### src/rtl/spi_seq_pkg.sv
// Shared types and constants for the SPI transfer sequencer: FSM states, APB phases
// and the default CoreSPI register addresses.
package spi_seq_pkg;

    typedef enum logic [3:0] {
        ST_IDLE,
        ST_ARB,
        ST_SS_ON,
        ST_WT_TX,
        ST_WR_TX,
        ST_WT_RX,
        ST_RD_RX,
        ST_SS_OFF,
        ST_DONE,
        ST_ERR
    } state_t;

    typedef enum logic {
        PH_SETUP,
        PH_ACCESS
    } phase_t;

    localparam logic [3:0] DEF_ADDR_SSEL = 4'h4;
    localparam logic [3:0] DEF_ADDR_DATA = 4'h8;

    // States that own a two-cycle APB access
    function automatic logic is_apb_state(state_t s);
        return (s == ST_SS_ON) || (s == ST_WR_TX) || (s == ST_RD_RX) || (s == ST_SS_OFF);
    endfunction

endpackage

### src/rtl/spi_seq_if.sv
// APB link between the sequencer and CoreSPI, including the two CoreSPI status flags.
interface spi_seq_if;
    logic       PSEL;
    logic       PENABLE;
    logic       PWRITE;
    logic [3:0] PADDR;
    logic [7:0] PWDATA;
    logic [7:0] PRDATA;
    logic       tx_reg_empty;
    logic       rx_data_ready;

    modport master (
        output PSEL, PENABLE, PWRITE, PADDR, PWDATA,
        input  PRDATA, tx_reg_empty, rx_data_ready
    );

    modport slave (
        input  PSEL, PENABLE, PWRITE, PADDR, PWDATA,
        output PRDATA, tx_reg_empty, rx_data_ready
    );
endinterface

### src/rtl/spi_rr_arbiter.sv
// Combinational round-robin pick: the first set request strictly after the pointer wins.
module spi_rr_arbiter #(
    parameter int NREQ = 2,
    parameter int PW   = (NREQ > 1) ? $clog2(NREQ) : 1
) (
    input  logic [NREQ-1:0] req,
    input  logic [PW-1:0]   pointer,
    input  logic            enable,
    output logic [NREQ-1:0] winner
);

    logic found;

    // Walk outward from pointer+1; the first hit in that order wins
    always_comb begin
        winner = '0;
        found  = 1'b0;
        for (int off = 1; off <= NREQ; off++) begin
            for (int i = 0; i < NREQ; i++) begin
                if (enable && !found && req[i] && (i == (int'(pointer) + off) % NREQ)) begin
                    winner[i] = 1'b1;
                    found     = 1'b1;
                end
            end
        end
    end

endmodule

### src/rtl/spi_xfer_sequencer.sv
// Shares one CoreSPI master among NREQ requesters, sequencing slave select, TX pushes and
// RX pulls over the APB port with per-wait-state timeout abort.
module spi_xfer_sequencer
    import spi_seq_pkg::*;
#(
    parameter int         NREQ      = 2,
    parameter int         LENW      = 8,
    parameter int         TIMEOUT   = 4096,
    parameter logic [3:0] ADDR_SSEL = DEF_ADDR_SSEL,
    parameter logic [3:0] ADDR_DATA = DEF_ADDR_DATA
) (
    input  logic               PCLK,
    input  logic               PRESET,
    input  logic [NREQ-1:0]    req_i,
    input  logic [NREQ*8-1:0]  req_ss_i,
    input  logic [NREQ*LENW-1:0] req_len_i,
    input  logic [NREQ*8-1:0]  req_tx_i,
    output logic [NREQ-1:0]    grant_o,
    output logic               busy_o,
    output logic               tx_pop_o,
    output logic [7:0]         rx_data_o,
    output logic               rx_valid_o,
    output logic               done_o,
    output logic               err_o,
    spi_seq_if.master          apb
);

    localparam int PW = (NREQ > 1) ? $clog2(NREQ) : 1;
    localparam int TW = $clog2(TIMEOUT + 1);

    state_t            state_q, state_d;
    phase_t            phase_q, phase_d;
    logic [NREQ-1:0]   grant_q, win;
    logic [PW-1:0]     ptr_q, win_idx;
    logic [7:0]        ss_q, ss_sel, tx_sel, tx_hold_q, rx_data_q;
    logic [LENW-1:0]   len_q, len_sel, cnt_q, cnt_inc;
    logic [TW-1:0]     timer_q;
    logic              abort_q, rx_valid_q, timeout, wait_stall;

    spi_rr_arbiter #(.NREQ(NREQ), .PW(PW)) u_arb (
        .req     (req_i),
        .pointer (ptr_q),
        .enable  (state_q == ST_IDLE),
        .winner  (win)
    );

    assign cnt_inc    = cnt_q + LENW'(1);
    assign timeout    = (timer_q == TW'(TIMEOUT - 1));
    assign wait_stall = ((state_q == ST_WT_TX) && !apb.tx_reg_empty) ||
                        ((state_q == ST_WT_RX) && !apb.rx_data_ready);

    // Slice selection: winner chooses ss/len to latch, the held grant chooses the live TX byte
    always_comb begin
        win_idx = '0;
        ss_sel  = '0;
        len_sel = '0;
        tx_sel  = '0;
        for (int i = 0; i < NREQ; i++) begin
            if (win[i]) begin
                win_idx = PW'(i);
                ss_sel  = ss_sel | req_ss_i[8*i +: 8];
                len_sel = len_sel | req_len_i[LENW*i +: LENW];
            end
            if (grant_q[i]) begin
                tx_sel = tx_sel | req_tx_i[8*i +: 8];
            end
        end
    end

    always_ff @(posedge PCLK) begin
        if (PRESET) begin
            state_q <= ST_IDLE;
            phase_q <= PH_SETUP;
        end else begin
            state_q <= state_d;
            phase_q <= phase_d;
        end
    end

    // APB states advance only after their ACCESS cycle
    always_comb begin
        state_d = state_q;
        phase_d = (is_apb_state(state_q) && phase_q == PH_SETUP) ? PH_ACCESS : PH_SETUP;
        case (state_q)
            ST_IDLE:   if (|req_i) state_d = ST_ARB;
            ST_ARB:    state_d = (len_q == '0) ? ST_DONE : ST_SS_ON;
            ST_SS_ON:  if (phase_q == PH_ACCESS) state_d = ST_WT_TX;
            ST_WT_TX: begin
                if (apb.tx_reg_empty) state_d = ST_WR_TX;
                else if (timeout)     state_d = ST_SS_OFF;
            end
            ST_WR_TX:  if (phase_q == PH_ACCESS) state_d = ST_WT_RX;
            ST_WT_RX: begin
                if (apb.rx_data_ready) state_d = ST_RD_RX;
                else if (timeout)      state_d = ST_SS_OFF;
            end
            ST_RD_RX: begin
                if (phase_q == PH_ACCESS) state_d = (cnt_inc == len_q) ? ST_SS_OFF : ST_WT_TX;
            end
            ST_SS_OFF: if (phase_q == PH_ACCESS) state_d = abort_q ? ST_ERR : ST_DONE;
            ST_DONE:   state_d = ST_IDLE;
            ST_ERR:    state_d = ST_IDLE;
            default:   state_d = ST_IDLE;
        endcase
    end

    always_ff @(posedge PCLK) begin
        if (PRESET) begin
            grant_q    <= '0;
            ptr_q      <= PW'(NREQ - 1);
            ss_q       <= '0;
            len_q      <= '0;
            cnt_q      <= '0;
            timer_q    <= '0;
            abort_q    <= 1'b0;
            tx_hold_q  <= '0;
            rx_data_q  <= '0;
            rx_valid_q <= 1'b0;
        end else begin
            rx_valid_q <= 1'b0;
            if (state_q == ST_IDLE && |req_i) begin
                grant_q <= win;
                ptr_q   <= win_idx;
                ss_q    <= ss_sel;
                len_q   <= len_sel;
                cnt_q   <= '0;
                abort_q <= 1'b0;
            end
            if (state_q == ST_DONE || state_q == ST_ERR) begin
                grant_q <= '0;
            end
            if (state_d != state_q) begin
                timer_q <= '0;
            end else if (state_q == ST_WT_TX || state_q == ST_WT_RX) begin
                timer_q <= timer_q + TW'(1);
            end
            if (wait_stall && timeout) begin
                abort_q <= 1'b1;
            end
            if (state_q == ST_WR_TX && phase_q == PH_SETUP) begin
                tx_hold_q <= tx_sel;
            end
            if (state_q == ST_RD_RX && phase_q == PH_ACCESS) begin
                rx_data_q  <= apb.PRDATA;
                rx_valid_q <= 1'b1;
                cnt_q      <= cnt_inc;
            end
        end
    end

    // The TX byte is taken live in SETUP (the requester pops it there) and held for ACCESS
    always_comb begin
        apb.PSEL    = 1'b0;
        apb.PENABLE = 1'b0;
        apb.PWRITE  = 1'b0;
        apb.PADDR   = '0;
        apb.PWDATA  = '0;
        tx_pop_o    = 1'b0;
        done_o      = 1'b0;
        err_o       = 1'b0;
        case (state_q)
            ST_SS_ON: begin
                apb.PSEL    = 1'b1;
                apb.PENABLE = (phase_q == PH_ACCESS);
                apb.PWRITE  = 1'b1;
                apb.PADDR   = ADDR_SSEL;
                apb.PWDATA  = ss_q;
            end
            ST_WR_TX: begin
                apb.PSEL    = 1'b1;
                apb.PENABLE = (phase_q == PH_ACCESS);
                apb.PWRITE  = 1'b1;
                apb.PADDR   = ADDR_DATA;
                apb.PWDATA  = (phase_q == PH_SETUP) ? tx_sel : tx_hold_q;
                tx_pop_o    = (phase_q == PH_SETUP);
            end
            ST_RD_RX: begin
                apb.PSEL    = 1'b1;
                apb.PENABLE = (phase_q == PH_ACCESS);
                apb.PADDR   = ADDR_DATA;
            end
            ST_SS_OFF: begin
                apb.PSEL    = 1'b1;
                apb.PENABLE = (phase_q == PH_ACCESS);
                apb.PWRITE  = 1'b1;
                apb.PADDR   = ADDR_SSEL;
            end
            ST_DONE: done_o = 1'b1;
            ST_ERR:  err_o  = 1'b1;
            default: ;
        endcase
    end

    assign busy_o     = (state_q != ST_IDLE);
    assign grant_o    = grant_q;
    assign rx_data_o  = rx_data_q;
    assign rx_valid_o = rx_valid_q;

endmodule

### src/flat_wrapper.sv
// flat-port wrapper written by rule: the top's interface ports become plain ports
module spi_xfer_sequencer_flat import spi_seq_pkg::*;
#(
    parameter int         NREQ      = 2,
    parameter int         LENW      = 8,
    parameter int         TIMEOUT   = 4096,
    parameter logic [3:0] ADDR_SSEL = DEF_ADDR_SSEL,
    parameter logic [3:0] ADDR_DATA = DEF_ADDR_DATA
)
  (PCLK, PRESET, req_i, req_ss_i, req_len_i, req_tx_i, grant_o, busy_o, tx_pop_o, rx_data_o, rx_valid_o, done_o, err_o, apb_PSEL, apb_PENABLE, apb_PWRITE, apb_PADDR, apb_PWDATA, apb_PRDATA, apb_tx_reg_empty, apb_rx_data_ready);
  spi_seq_if apb_i ();
  input  logic PCLK;
  input  logic PRESET;
  input  logic [NREQ-1:0] req_i;
  input  logic [NREQ*8-1:0] req_ss_i;
  input  logic [NREQ*LENW-1:0] req_len_i;
  input  logic [NREQ*8-1:0] req_tx_i;
  output logic [NREQ-1:0] grant_o;
  output logic busy_o;
  output logic tx_pop_o;
  output logic [7:0] rx_data_o;
  output logic rx_valid_o;
  output logic done_o;
  output logic err_o;
  output wire logic [$bits(apb_i.PSEL)-1:0] apb_PSEL;
  output wire logic [$bits(apb_i.PENABLE)-1:0] apb_PENABLE;
  output wire logic [$bits(apb_i.PWRITE)-1:0] apb_PWRITE;
  output wire logic [$bits(apb_i.PADDR)-1:0] apb_PADDR;
  output wire logic [$bits(apb_i.PWDATA)-1:0] apb_PWDATA;
  input wire logic [$bits(apb_i.PRDATA)-1:0] apb_PRDATA;
  input wire logic [$bits(apb_i.tx_reg_empty)-1:0] apb_tx_reg_empty;
  input wire logic [$bits(apb_i.rx_data_ready)-1:0] apb_rx_data_ready;
  assign apb_PSEL = apb_i.PSEL;
  assign apb_PENABLE = apb_i.PENABLE;
  assign apb_PWRITE = apb_i.PWRITE;
  assign apb_PADDR = apb_i.PADDR;
  assign apb_PWDATA = apb_i.PWDATA;
  assign apb_i.PRDATA = apb_PRDATA;
  assign apb_i.tx_reg_empty = apb_tx_reg_empty;
  assign apb_i.rx_data_ready = apb_rx_data_ready;
  spi_xfer_sequencer #(.NREQ(NREQ), .LENW(LENW), .TIMEOUT(TIMEOUT), .ADDR_SSEL(ADDR_SSEL), .ADDR_DATA(ADDR_DATA)) u_core (.PCLK(PCLK), .PRESET(PRESET), .req_i(req_i), .req_ss_i(req_ss_i), .req_len_i(req_len_i), .req_tx_i(req_tx_i), .grant_o(grant_o), .busy_o(busy_o), .tx_pop_o(tx_pop_o), .rx_data_o(rx_data_o), .rx_valid_o(rx_valid_o), .done_o(done_o), .err_o(err_o), .apb(apb_i));
endmodule
### config.mk
export PLATFORM = asap7
export DESIGN_NAME = spi_xfer_sequencer_flat
export DESIGN_NICKNAME = d
export VERILOG_FILES = /design/src/rtl/spi_seq_pkg.sv /design/src/rtl/spi_seq_if.sv /design/src/rtl/spi_rr_arbiter.sv /design/src/rtl/spi_xfer_sequencer.sv /design/src/flat_wrapper.sv
export SDC_FILE = /design/constraint.sdc
export NUM_CORES = 1
export LEC_CHECK = 0
export ABC_AREA = 1
export BUFFER_PORTS_ARGS = -buffer_cell BUFx4_ASAP7_75t_R
export CORE_MARGIN = 1
export CORE_UTILIZATION = 59
export CORNER = BC
export CTS_CLUSTER_DIAMETER = 25
export CTS_CLUSTER_SIZE = 8
export DETAILED_ROUTE_END_ITERATION = 8
export PLACE_DENSITY = 0.87
export SYNTH_ARGS = -nofsm -noshare
export SYNTH_HDL_FRONTEND = slang
export SYNTH_HIERARCHICAL = 1
export SYNTH_MINIMUM_KEEP_SIZE = 0
export SYNTH_SLANG_ARGS = --single-unit
### constraint.sdc
# times in ps, capacitances in fF
create_clock -name PCLK -period 440 [get_ports PCLK]
set_input_delay 66 -clock PCLK [delete_from_list [all_inputs] [get_ports PCLK]]
set_output_delay 66 -clock PCLK [all_outputs]
set_load 0.5 [all_outputs]
## After elaboration in Yosys (flattened, before gate mapping)

Index checks and enable logic that the tools add are counted.

| word-level totals | value |
|---|---|
| bits in registers | 63 |
| output and inout port bits | 30 |

| operators by class | value |
|---|---|
| add/subtract/negate cells | 4 |
| eq/ne operators | 14 |
| muxes and demuxes | 40 |
| bitwise operators | 6 |
| reduce and logical (&&, ||, !) cells | 43 |

Operators by type and width:

| kind | number |
|---|---|
| $mux W8 | 9 |
| $logic_not A32 Y1 | 2 |
| $mux W4 | 9 |
| $pmux W4 S8 | 1 |
| $or A8 B8 Y8 | 3 |
| $logic_and A1 B1 Y1 | 18 |
| $mux W1 | 18 |
| $eq A4 B3 Y1 const B | 4 |
| $pmux W8 S2 | 1 |
| $add A13 B1 Y13 const B | 1 |
| $eq A13 B12 Y1 const B | 1 |
| $reduce_or A2 Y1 | 5 |
| $add A8 B1 Y8 const B | 1 |
| $eq A4 B2 Y1 const B | 2 |
| $eq A4 B4 Y1 const B | 2 |
| $eq A8 B8 Y1 | 1 |
| $logic_not A8 Y1 | 1 |
| $pmux W4 S2 | 1 |
| $logic_or A1 B1 Y1 | 6 |
| $logic_not A1 Y1 | 5 |
| $eq A2 B2 Y1 const A | 2 |
| $eq A4 B1 Y1 const B | 1 |
| $logic_not A4 Y1 | 1 |
| $ne A4 B4 Y1 | 1 |
| 8 further kinds | 11 |

## Depth between registers and ports, before layout

| depth | value |
|---|---|
| word-level depth | 21 |
| gate-level depth with buffers | 11 |
| depth with buffers taken out | 10 |

## Cells and area by module

Netlist, hierarchy kept.

By module, submodules not included:

| module | instances | cells each | area an instance (µm²) | sequential area each (µm²) |
|---|---|---|---|---|
| spi_xfer_sequencer | 1 | 439 | 54.952 | 18.371 |
| spi_rr_arbiter | 1 | 7 | 0.816 | 0.000 |

## Worst setup path before layout

No wires, ideal clock.

| timing path | value |
|---|---|
| path kind | reg-to-output |
| from | register u_core.state_q[2] |
| to | output apb_PWDATA[6] |
| arrival | 185.4 ps |
| required time | 374.0 ps |
| setup slack | 188.6 ps |
| cell stages (with the launch flop) | 10 |
| buffers on the path | 3 |
| cells stage by stage | DFFHQNx1 BUFx6f INVx5 AND3x1 BUFx6f NAND2x1 NOR2x1 BUFx6f AND2x2 AO221x1 |

| between the ends | value |
|---|---|
| longest elaborated chain between the ends | 2 |
| elaborated cells on any way between the ends | 3 |
| those cells by class | eq/ne: 2; mux: 1 |

Ends and longest elaborated chain:

| what | RTL line | source |
|---|---|---|
| start: declaration | spi_xfer_sequencer.sv:31 | `state_t state_q, state_d;` |
| start signal: assignment | spi_xfer_sequencer.sv:75 | `state_q <= state_d;` |
| $eq A4 B3 Y1 / $eq A4 B2 Y1 (equally long branches) | spi_xfer_sequencer.sv:161 | `case (state_q)` |
| $pmux W8 S2 * | spi_xfer_sequencer.sv:161 |  |
| end: declaration | flat_wrapper.sv:29 | `output wire logic [$bits(apb_i.PWDATA)-1:0] apb_PWDATA;` |

Mark *: on every way between the ends. The rest lies on a longest branch, timed or not.

## Worst setup path in the final report

| timing path | value |
|---|---|
| from | register u_core.state_q[2] |
| to | output apb_PWDATA[4] |

The elaborated chain is that of the path after synthesis.

==> impl_metrics.yaml <==
run_status:
  status: "finished clean"
worst_setup_path:
  worstSetupPathType: "reg -> out"
  cp.required_ps: 374
  endpoint_kind: "output pin"
  r2r_cells: 8
  r2r_slack_ps: 161
  reg2reg_to: "u_core/timer_q[0]$_SDFFE_PP0P_"
  cp_slowest_cell: "DFFHQNx1"
  arrival_ps: 299
  cpPeakStageDelay_ps: 66
  start_kind: "register"
  critical_path.cell_chain: "INVx5, AND3x1, NAND2x1, NOR2x1, AND2x2, AO221x1, BUFx4"
  r2r-start: "u_core/state_q[2]$_SDFF_PP0_"
  crit_fanout: 17
sta:
  tightest_slew_ps: 108.3
  fin_skew_ps: 4.437
  period_needed_ps: 364.7
  setup_tns_ps: 0
  rsz0062_at_grt: "no"
  fin_ws_ps: 75.32
  min_period_over_period: 0.8288
  fmax_ghz: 2.742
  setup_viol: 0
  slew_violations: 0
  slew_headroom: 0.6616
  hold_slack_ps: 31.93
  hold_viol_final: 0
synth:
  ys_ff_latch: 63
  synth.avg_cell_area_um2: 0.1250
  syn_area_um2: 55.77
  yosysMostFrequentCell: "INVx1"
  yosys.area.top_type_share: 0.3294
  synth_cells: 446
  synth.area.top_cells: "DFFHQNx1, OA21x2, XOR2x2"
  ys_types: 36
  yosys_warnings: 34
  yosysTopAreaCell: "DFFHQNx1"
  ys.flop_type: "DFFHQNx1"
  async_reset_ff_frac: 0
  yosys-top-cells-count: "INVx1, DFFHQNx1, OA21x2"
  ys_seq_area_frac: 0.3294
power:
  vdd_drop_max_mv: 4.019
  power_density_nw_per_um2: 12420
  p_total_w: 0.0008241
  p_leak_nw: 43.66
layout:
  areaGrowthSynthToFinish_pct: 18.93
  nets: 589
  regArea_um2: 18.37
  multi_input_area_um2: 32.05
  drive_above_1_share: 0.4229
  fillers: 469
  antenna_cells: 0
  postLayoutCoreUtil: 0.7261
clocking:
  cts_inserted_buffers: 9
  postCtsSetupBuffers: 0
  cts.sinks: 63
  htreeDepth: 3
  cts_resized: 0
  tritoncts: "built"
  holdBufCountCts: 0
  clock-root-buffer: "BUFx2"
  clkTransAtPathRegs_ps: 26
  clockBufferDepth: 2
  worstSkewPairLatency_ps: 47
hold_path:
  holdPathStages: 2
  hold_path_class: "in -> reg"
  holdPathEnd: "u_core/state_q[2]$_SDFF_PP0_"
  holdCritStartpoint: "PRESET"
floorplanning:
  core_area_um2: 91.34
  dieArea_um2: 137.4
  pin_count: 92
  chipHeight_um: 11.72
  initial_utilization: 0.6105
  fp-row-count: 35
  die_x_um: 11.72
drt:
  wl_m2_um: 393
  post-route-drc-count: 0
  vias: 4061
  viasPerCell: 6.746
  route.m4.wl_um: 134
  ant_nets: 0
  route.detailed.wl_per_inst_um: 1.844
  wl_m3_um: 534
  drt-initial-drc-count: 29
  dr.pass1.iters: 3
  wirelength_mm: 1.110
global_route:
  gr-total-overflow: 0
  grt_pass1_wl_mm: 1.821
  track_usage: 0.1025
  grt_max_degree: 48
  grt_pass1_vias: 4008
placement:
  portBuffers: 89
  place_ws_ps: 130.3
  dp.final_hpwl_um: 866
  gp_congestion: 0.5749
flow_run:
  cap_violations: 0
registers in the layout (all words and copies together), names as in the netlist:
name and cells:
u_core/grant_o 2, u_core/rx_valid_o 1, u_core/ptr_q 1, u_core/tx_hold_q 8
u_core/cnt_q 8, u_core/state_q 4, u_core/timer_q 13, u_core/phase_q 1
u_core/ss_q 8, u_core/rx_data_o 8, u_core/len_q 8, u_core/abort_q 1
area by class of cell:
class	count	share of cell area
clock buffers	10	0.01165
clock inverters	6	0.008134
well taps	70	0.03078
inverters	73	0.04968
multi-input cells	288	0.4832
repair buffers	90	0.1383
tie cells	2	0.001319
flip-flops and latches	63	0.2770
cell usage in the layout, fill, tap and decap left out, types with 4 or more instances in the layout:
master    count
BUFx4        89
AND3x1       30
AND4x1        4
AO221x1       8
AND2x2       20
NAND2x1      30
NAND2x2       4
OAI21x1       8
NAND3x1       5
INVx1        70
AO22x1       24
INVx3         4
NOR2x2       14
NOR2x1       36
BUFx2         9
OA21x2       49
AOI21x1       6
AO32x1        7
XOR2x2       20
DFFHQNx1     63
AO21x1        7
worst max-delay path, delay by kind of cell, from the launching register on:
family | cells | cell delay [ps]
compound gates | 1 | 22
buf+inv | 2 | 30
flops | 1 | 66
simple gates | 4 | 128
logic make-up (layout without fill, tap and decap cells):
| logic type | after synthesis | after routing | share of synthesized area |
|---|---|---|---|
| XOR/XNOR | 20 | 20 | 0.05752 |
| AO/OA/AOI/OAI | 112 | 112 | 0.2303 |
| other | 1 | 2 | 0.0007843 |
| buffers and inverters | 94 | 179 | 0.09516 |
| AND/OR/NAND/NOR | 156 | 156 | 0.2868 |
| flip-flops | 63 | 63 | 0.3294 |
stage by stage:
stage	std cells	cell area, um^2
floorplan	447	55.81
global placement	586	65.01
detailed placement	586	65.01
CTS	602	66.32
global route	602	66.32
finish	602	66.32
worst max path at each step:
stage / startpoint / end / slack (ps) / cells after the start
finish: u_core/state_q[2]$_SDFF_PP0_ / apb_PWDATA[4] / 75 / 7
detailed placement: u_core/state_q[2]$_SDFF_PP0_ / apb_PWDATA[0] / 130 / 7
global placement: u_core/state_q[2]$_SDFF_PP0_ / apb_PWDATA[3] / 136 / 7
CTS: u_core/state_q[2]$_SDFF_PP0_ / apb_PWDATA[0] / 75 / 7
global route: u_core/state_q[2]$_SDFF_PP0_ / apb_PWDATA[0] / 66 / 7
floorplan: u_core/state_q[2]$_SDFF_PP0_ / apb_PWDATA[6] / 189 / 9
power breakdown:
| group | switching [W] | internal (W) | leakage, nW |
|---|---|---|---|
| clock | 0.0000920 | 0.0000426 | 0.886 |
| combinational | 0.000221 | 0.000168 | 32.4 |
| sequential | 0.0000309 | 0.000269 | 10.3 |
| total | 0.000344 | 0.000480 | 43.7 |
layer usage:
layer	GRT usage	share of wire
M3	0.2029	0.48
M4	0.05614	0.12
M5	0.03317	0.042
M6	0	0
M7	0	0
M2	0.2096	0.35
Note: power is estimated with default switching activity, not from simulation.
